===== src/rtl/vga_pkg.sv =====
// vga_pkg: default VGA timing and the sync/blank record carried alongside each pixel
package vga_pkg;
  localparam int DEF_H_ACTIVE = 640;
  localparam int DEF_H_FP = 16;
  localparam int DEF_H_SYNC = 96;
  localparam int DEF_H_BP = 48;
  localparam int DEF_V_ACTIVE = 480;
  localparam int DEF_V_FP = 10;
  localparam int DEF_V_SYNC = 2;
  localparam int DEF_V_BP = 33;
  localparam int DEF_IMG_W = 256;
  localparam int DEF_IMG_H = 256;
  localparam int DEF_NUM_IMG = 2;
  localparam int DEF_ADDR_W = 32;
  localparam int DEF_MEM_LAT = 1;
  typedef struct packed {
    logic hs;
    logic vs;
    logic act;
    logic img;
  } vga_sig_t;
  localparam vga_sig_t SIG_IDLE = '{hs: 1'b1, vs: 1'b1, act: 1'b0, img: 1'b0};
endpackage


===== src/rtl/vga_delay_line.sv =====
// vga_delay_line: tick-enabled shift register that lines sync/blank up with returning pixel data
module vga_delay_line
  import vga_pkg::*;
#(
  parameter int DEPTH = 2
) (
  input  logic     clk,
  input  logic     reset,
  input  logic     tick,
  input  vga_sig_t d,
  output vga_sig_t q
);
  vga_sig_t pipe [DEPTH];
  always_ff @(posedge clk or negedge reset)
    if (!reset) begin
      for (int i = 0; i < DEPTH; i++) pipe[i] <= SIG_IDLE;
    end else if (tick) begin
      pipe[0] <= d;
      for (int i = 1; i < DEPTH; i++) pipe[i] <= pipe[i-1];
    end
  assign q = pipe[DEPTH-1];
endmodule


===== src/rtl/vga_stream_ctrl.sv =====
// vga_stream_ctrl: VGA timing generator streaming a stored grayscale image from byte memory
module vga_stream_ctrl
  import vga_pkg::*;
#(
  parameter int H_ACTIVE = DEF_H_ACTIVE,
  parameter int H_FP = DEF_H_FP,
  parameter int H_SYNC = DEF_H_SYNC,
  parameter int H_BP = DEF_H_BP,
  parameter int V_ACTIVE = DEF_V_ACTIVE,
  parameter int V_FP = DEF_V_FP,
  parameter int V_SYNC = DEF_V_SYNC,
  parameter int V_BP = DEF_V_BP,
  parameter int IMG_W = DEF_IMG_W,
  parameter int IMG_H = DEF_IMG_H,
  parameter int NUM_IMG = DEF_NUM_IMG,
  parameter int ADDR_W = DEF_ADDR_W,
  parameter int MEM_LAT = DEF_MEM_LAT
) (
  input  logic                                           clk,
  input  logic                                           reset,
  input  logic [(NUM_IMG > 1 ? $clog2(NUM_IMG) : 1)-1:0] image_select,
  input  logic [7:0]                                     pix_data,
  output logic [ADDR_W-1:0]                              video_address,
  output logic                                           pixlclk,
  output logic                                           hsync,
  output logic                                           vsync,
  output logic                                           sync_b,
  output logic                                           blank_b,
  output logic [7:0]                                     R,
  output logic [7:0]                                     G,
  output logic [7:0]                                     B,
  output logic                                           frame_start
);
  localparam int H_TOTAL = H_ACTIVE + H_FP + H_SYNC + H_BP;
  localparam int V_TOTAL = V_ACTIVE + V_FP + V_SYNC + V_BP;
  localparam int HW = $clog2(H_TOTAL);
  localparam int VW = $clog2(V_TOTAL);
  localparam int SW = NUM_IMG > 1 ? $clog2(NUM_IMG) : 1;
  logic              ph, tick, h_end, v_end;
  logic [HW-1:0]     hcnt;
  logic [VW-1:0]     vcnt;
  logic [31:0]       h32, v32;
  logic [SW-1:0]     sel_latched, sel_in, sel_eff;
  logic [ADDR_W-1:0] line_off;
  vga_sig_t          raw, dly;
  // image bases are a mux of constants, so no multiplier is built
  function automatic logic [ADDR_W-1:0] img_base(input logic [SW-1:0] s);
    img_base = '0;
    for (int i = 1; i < NUM_IMG; i++)
      if (s == SW'(i)) img_base = ADDR_W'(i * IMG_W * IMG_H);
  endfunction
  assign tick = ph;
  assign h32 = 32'(hcnt);
  assign v32 = 32'(vcnt);
  assign h_end = hcnt == HW'(H_TOTAL - 1);
  assign v_end = vcnt == VW'(V_TOTAL - 1);
  assign frame_start = tick && hcnt == '0 && vcnt == '0;
  assign sel_in = ({1'b0, image_select} >= (SW+1)'(NUM_IMG)) ? '0 : image_select;
  assign sel_eff = frame_start ? sel_in : sel_latched;
  assign raw.hs = !(h32 >= H_ACTIVE + H_FP && h32 < H_ACTIVE + H_FP + H_SYNC);
  assign raw.vs = !(v32 >= V_ACTIVE + V_FP && v32 < V_ACTIVE + V_FP + V_SYNC);
  assign raw.act = h32 < H_ACTIVE && v32 < V_ACTIVE;
  assign raw.img = h32 < IMG_W && v32 < IMG_H;
  // line_off tracks vcnt*IMG_W by accumulation instead of multiplying
  always_ff @(posedge clk or negedge reset)
    if (!reset) begin
      ph <= 1'b0;
      pixlclk <= 1'b0;
      hcnt <= '0;
      vcnt <= '0;
      sel_latched <= '0;
      line_off <= '0;
      video_address <= '0;
    end else begin
      ph <= !ph;
      pixlclk <= ph;
      if (tick) begin
        hcnt <= h_end ? '0 : hcnt + 1'b1;
        if (h_end) begin
          vcnt <= v_end ? '0 : vcnt + 1'b1;
          line_off <= v_end ? '0 : line_off + ADDR_W'(IMG_W);
        end
        if (frame_start) sel_latched <= sel_eff;
        if (raw.img) video_address <= img_base(sel_eff) + line_off + ADDR_W'(hcnt);
      end
    end
  vga_delay_line #(.DEPTH(MEM_LAT + 1)) u_dly (
    .clk(clk),
    .reset(reset),
    .tick(tick),
    .d(raw),
    .q(dly)
  );
  assign hsync = dly.hs;
  assign vsync = dly.vs;
  assign blank_b = dly.act;
  assign sync_b = 1'b1;
  assign R = (dly.img && dly.act) ? pix_data : 8'd0;
  assign G = R;
  assign B = R;
endmodule


===== config.mk =====
export PLATFORM = ihp-sg13g2
export DESIGN_NAME = vga_stream_ctrl
export DESIGN_NICKNAME = d
export VERILOG_FILES = /design/src/rtl/vga_pkg.sv /design/src/rtl/vga_delay_line.sv /design/src/rtl/vga_stream_ctrl.sv
export SDC_FILE = /design/constraint.sdc
export NUM_CORES = 1
export LEC_CHECK = 0
export BUFFER_PORTS_ARGS = -buffer_cell sg13g2_buf_2
export CAP_MARGIN = 10
export CORE_MARGIN = 20
export CORE_UTILIZATION = 23
export DETAILED_ROUTE_END_ITERATION = 8
export MAX_ROUTING_LAYER = Metal4
export SLEW_MARGIN = 20
export SYNTH_ARGS = -nofsm -noshare
export SYNTH_HDL_FRONTEND = slang
export SYNTH_HIERARCHICAL = 1
export SYNTH_SLANG_ARGS = --single-unit

===== constraint.sdc =====
create_clock -name clk -period 1.62 [get_ports clk]
set_clock_uncertainty 0.15 [all_clocks]
set_input_delay 0.162 -clock clk [delete_from_list [all_inputs] [get_ports clk]]
set_output_delay 0.162 -clock clk [all_outputs]
set_load 0.1 [all_outputs]

; Word level (Yosys, flattened, before mapping)
; Cells that the tools add are included.
; W data, S select, Z words.
[word_totals]
in_bits = 11
word_cells = 53
reg_bits = 95
[classes]
addsub = 5
n_reduce_logical = 15
n_lt_le_gt_ge = 8
eq_ne = 2
muxes = 8
[ops]
columns = cell, count
row1 = $mux W32, 3
row2 = $lt A10 B9 Y1 const B, 4
row3 = $add A32 B10 Y32, 1
row4 = $add A32 B32 Y32, 1
row5 = $add A32 B9 Y32 const B, 1
row6 = $add A10 B1 Y10 const B, 2
row7 = $eq A10 B10 Y1 const B, 2
row8 = $logic_not A10 Y1, 2
row9 = $lt A10 B10 Y1 const B, 2
row10 = $mux W10, 2
row11 = $mux W17, 1
row12 = $ge A10 B10 Y1 const B, 1
row13 = $ge A10 B9 Y1 const B, 1
row14 = $mux W8, 1
row15 = $logic_and A1 B1 Y1, 7
row16 = $reduce_and A2 Y1, 3
row17 = $logic_not A1 Y1, 3
row18 = $mux W1, 1

; Logic depth before layout (Yosys ltp)
[depth]
ltp_word = 9
mapped_depth = 10

; Hierarchy
; The synthesis kept the hierarchy.
[modules_own_cells]
columns = module, cells_each, seq_area_each_um2, area_each_um2, n_inst
row1 = vga_stream_ctrl, 459, 3870.1, 7995.9, 1
row2 = vga_delay_line, 27, 391.9, 629.6, 1

; Worst setup path after synthesis
; Ideal clock, no wire load.
[synth_timing]
path_type = reg2out
start = reg u_dly.pipe (netlist bit u_dly/q[1])
end = out G[0]
n_path_buf = 3
slack_ps = -304
path_stages_with_launch = 6
arrival_time_ps = 1612
t_required_ps = 1308
path_cell_list = dfrbpq_1 -> buf_1 -> and2_1 -> buf_1 -> and2_1 -> buf_1
[synth_between]
elab_chain_cells = 2
[synth_rtl]
columns = element, line
row1 = start: declaration, vga_delay_line.sv:13  ; vga_sig_t pipe [DEPTH];
row2 = $logic_and A1 B1 Y1, vga_stream_ctrl.sv:98  ; assign R = (dly.img && dly.act) ? pix_data : 8'd0;
row3 = $mux W8, vga_stream_ctrl.sv:98
row4 = end: declaration, vga_stream_ctrl.sv:30  ; output logic [7:0] G,
; Every way passes these cells.

; Worst setup path in the final report
[layout_timing]
start = reg vcnt[7]
end = reg video_address[19]
[layout_between]
elab_chain_cells = 8
elab_cells_between_ends = 11
classes_between = add/sub: 2 / order compare: 1 / mux: 4 / reduce/logical: 4
[layout_rtl]
columns = element, line
row1 = start: declaration, vga_stream_ctrl.sv:41  ; logic [VW-1:0] vcnt;
row2 = start signal: assignment, vga_stream_ctrl.sv:80  ; vcnt <= v_end ? '0 : vcnt + 1'b1;
row3 = $logic_not A10 Y1, vga_stream_ctrl.sv:57  ; assign frame_start = tick && hcnt == '0 && vcnt == '0;
row4 = $logic_and A1 B1 Y1, vga_stream_ctrl.sv:57
row5 = $mux W1, vga_stream_ctrl.sv:59  ; assign sel_eff = frame_start ? sel_in : sel_latched;
row6 = $mux W17, vga_stream_ctrl.sv:50  ; if (s == SW'(i)) img_base = ADDR_W'(i * IMG_W * IMG_H);
row7 = $mux W32, vga_stream_ctrl.sv:84  ; if (raw.img) video_address <= img_base(sel_eff) + line_off + ADDR_W'(hcnt);
row8 = $mux W32, vga_stream_ctrl.sv:77  ; if (tick) begin
row9 = $add A32 B32 Y32, vga_stream_ctrl.sv:84
row10 = $add A32 B10 Y32, vga_stream_ctrl.sv:84
row11 = end signal: assignment, vga_stream_ctrl.sv:84
row12 = end: declaration, vga_stream_ctrl.sv:23  ; output logic [ADDR_W-1:0] video_address,
; Parallel ways exist; a longest one is shown, timed or not. The select of a mux whose other input is x is not followed.
; A chain may end at the register's enable or synchronous reset.

==> out/results.ini <==
[global_routing]
grt.total_usage = 0.0536
grt_pass1_wl_mm = 24.7
grt_pass1_vias = 3827
antenna_found_initial = 0
grt_max_degree = 17
grt-ovfl-total = 0

[clock_network]
cts_root_buffer = buf_8
cts_tree = built
cts_buffer_depth = 2
clk_pin_slew_worst_paths_ns = 0.03
cts_sinks = 87
numCtsBuffers = 17
cts.htree.levels = 4
clkLatencyLatePin_ns = 0.30

[final_layout]
diodes = 0
area_growth_pct = 18.6
final_cells = 626
fin_util = 0.280
fill_cells = 2460
layout-drive-gt1-share = 0.230
nets = 630

[detailed_routing]
routed_wl_mm = 15.7
dr.pass1.iters = 4
ant_nets = 0
dr.first_iter.drc_count = 157
num_vias = 3698
post-route-drc-count = 0
post_drt_wl_per_cell_um = 25.1
post_drt_via_cell_ratio = 5.91

[sta]
worstMarginPinSlew_ns = 0.244
hold_viol = 0
holdWs_ns = 0.0698
rsz0062_at_grt = true
tns_ns = 0
max_freq_ghz = 0.649
min_period_over_period = 0.951
period_minus_slack_ns = 1.54
slew_violations = 0
setup_viol = 0
drv_fanout = 1
slew_headroom = 0.903

[floorplan]
die-area_um2 = 54600
coreArea_um2 = 36600
n_tap_cell = 0
start_util = 0.236
rows = 50
io-pin-count = 73
die_h_um = 234
die_w_um = 234

[synthesis]
syn-cell-area_um2 = 8630
yosysTopAreaCellShare = 0.494
syn_area_per_cell_um2 = 17.7
synth_seq_cells = 87
yosys.area.top_type = dfrbpq_1
yosys_warnings = 4
post-synth-top-count-cell = dfrbpq_1
syn_nets = 497
ys.flop_type = dfrbpq_1
synth_common_cells = dfrbpq_1 (87), nand2_1 (56), o21ai_1 (46), xnor2_1 (37), buf_1 (35)
synth_area_leaders = dfrbpq_1 (49%), xnor2_1 (6.2%), o21ai_1 (4.8%), nand2_1 (4.7%), mux2_1 (3.8%)
ys_seq_area_frac = 0.494
syn_inst = 486
synthDistinctLibCells = 37

[setup_path]
slowest_delay_ns = 0.24
timing.critical_path.buf_inv = 2
cp_top_family = simple AND/OR/NAND/NOR gates
critPathKind = reg -> reg
worstPathRequired_ns = 1.65
start_kind = flop
worstPathArrival_ns = 1.57
cp_cell_sequence = or4_1 -> nor4_2 -> a22oi_1 -> buf_4 -> buf_2 -> a221oi_1 -> xnor2_1 -> o21ai_1
cp_slowest_cell = or4_1
cp-end-kind = flop
crit_fanout = 5

[outcome]
violations = max-fanout violations
outcome = finished with violations

[place]
io_buffers = 71
globalplace.congestion = 0.582
dp_hpwl_mm = 12.3
dp.cells = 590

[flow_run]
maxCapViolCount = 0

[power]
finalPower_mw = 5.26
ir_drop_v = 0.0160
p_leak_nw = 1700
power.density_nw_per_um2 = 514

[worst_hold_path]
hold_path.class = in -> reg

==> cells by family after synthesis <==
group	Yosys count	share of synthesized area
XOR/XNOR	46	0.0774
buffers and inverters	80	0.103
multiplexers	18	0.0379
AND/OR/NAND/NOR	178	0.196
AO/OA/AOI/OAI	76	0.0911
other	1	0.000841
flip-flops	87	0.494
==> where the power goes <==
| group | switching, mW | internal [mW] |
|---|---|---|
| logic | 0.163 | 0.0427 |
| registers | 0.000873 | 2.87 |
| clock network | 0.685 | 1.49 |
| total | 0.849 | 4.41 |
==> cells in the final DEF (no fill, tap or decap), types with 18 or more instances in the layout <==
cell	count
buf_1	80
buf_2	80
dfrbpq_1	85
inv_1	28
mux2_1	18
nand2_1	56
nand3_1	20
nor2_1	24
o21ai_1	46
xnor2_1	37
==> final timing paths <==
check	startpoint	endpoint	slack [ns]	depth (start not counted)
max in group asynchronous	reset	video_address[28]	0.54	5
max reg2reg	vcnt[7]	video_address[19]	0.08	8
min	image_select	sel_latched	0.07	5
min reg2reg	video_address[15]	video_address[15]	0.13	2
max	vcnt[7]	video_address[19]	0.08	8
min in group asynchronous	reset	line_off[11]	0.33	2
==> tightest hold or removal path, delay by kind of cell <==
| kind | cells | cell delay (ns) |
|---|---|---|
| buffers and inverters | 2 | 0.13 |
| AND/OR/NAND/NOR | 3 | 0.18 |
==> final cells by class <==
class / count / area (um^2) / area share
Clock buffer: 17 / 749 / 0.0733
Clock inverter: 9 / 49.0 / 0.00479
Inverter: 19 / 103 / 0.0101
Multi-Input combinational cell: 318 / 3490 / 0.341
Sequential cell: 87 / 4270 / 0.417
Tie cell: 1 / 7.26 / 0.000710
Timing Repair Buffer: 175 / 1560 / 0.153
==> per-stage QoR <==
step	setup WS, ns	area, um^2
floorplan	0.0494	8670
global placement	0.0406	9300
detailed placement	0.0142	9300
CTS	0.0258	10100
global route	-0.0697	10200
finish	0.0800	10200
==> what timing repair did <==
action / 4_1_cts / 5_1_grt
hold buffers: 1 / 0
cloned: 0 / 0
hold endpoints to repair: 1 / 0
setup buffers: 0 / 9
pin swaps: 2 / 13
endpoints found under the setup margin: 4 / 18
gates resized for setup: 2 / 10
==> sequential cells by signal, indices dropped and copies added, names as in the netlist <==
signal,cells
video_address,32
line_off,24
sel_latched,1
vcnt,10
ph,1
hcnt,10
pixlclk,1
u_dly/pipe,4
u_dly/q,4
==> per-layer routing <==
layer | vias to the layer above | global-route usage | wire length (um)
Metal4 | 0 | 0 | 359
Metal2 | 1658 | 0.0973 | 8550
Metal1 | 1974 | - | -
Metal3 | 66 | 0.0612 | 6820
Metal5 | - | - | 0
Note: power is estimated with default switching activity, not from simulation.
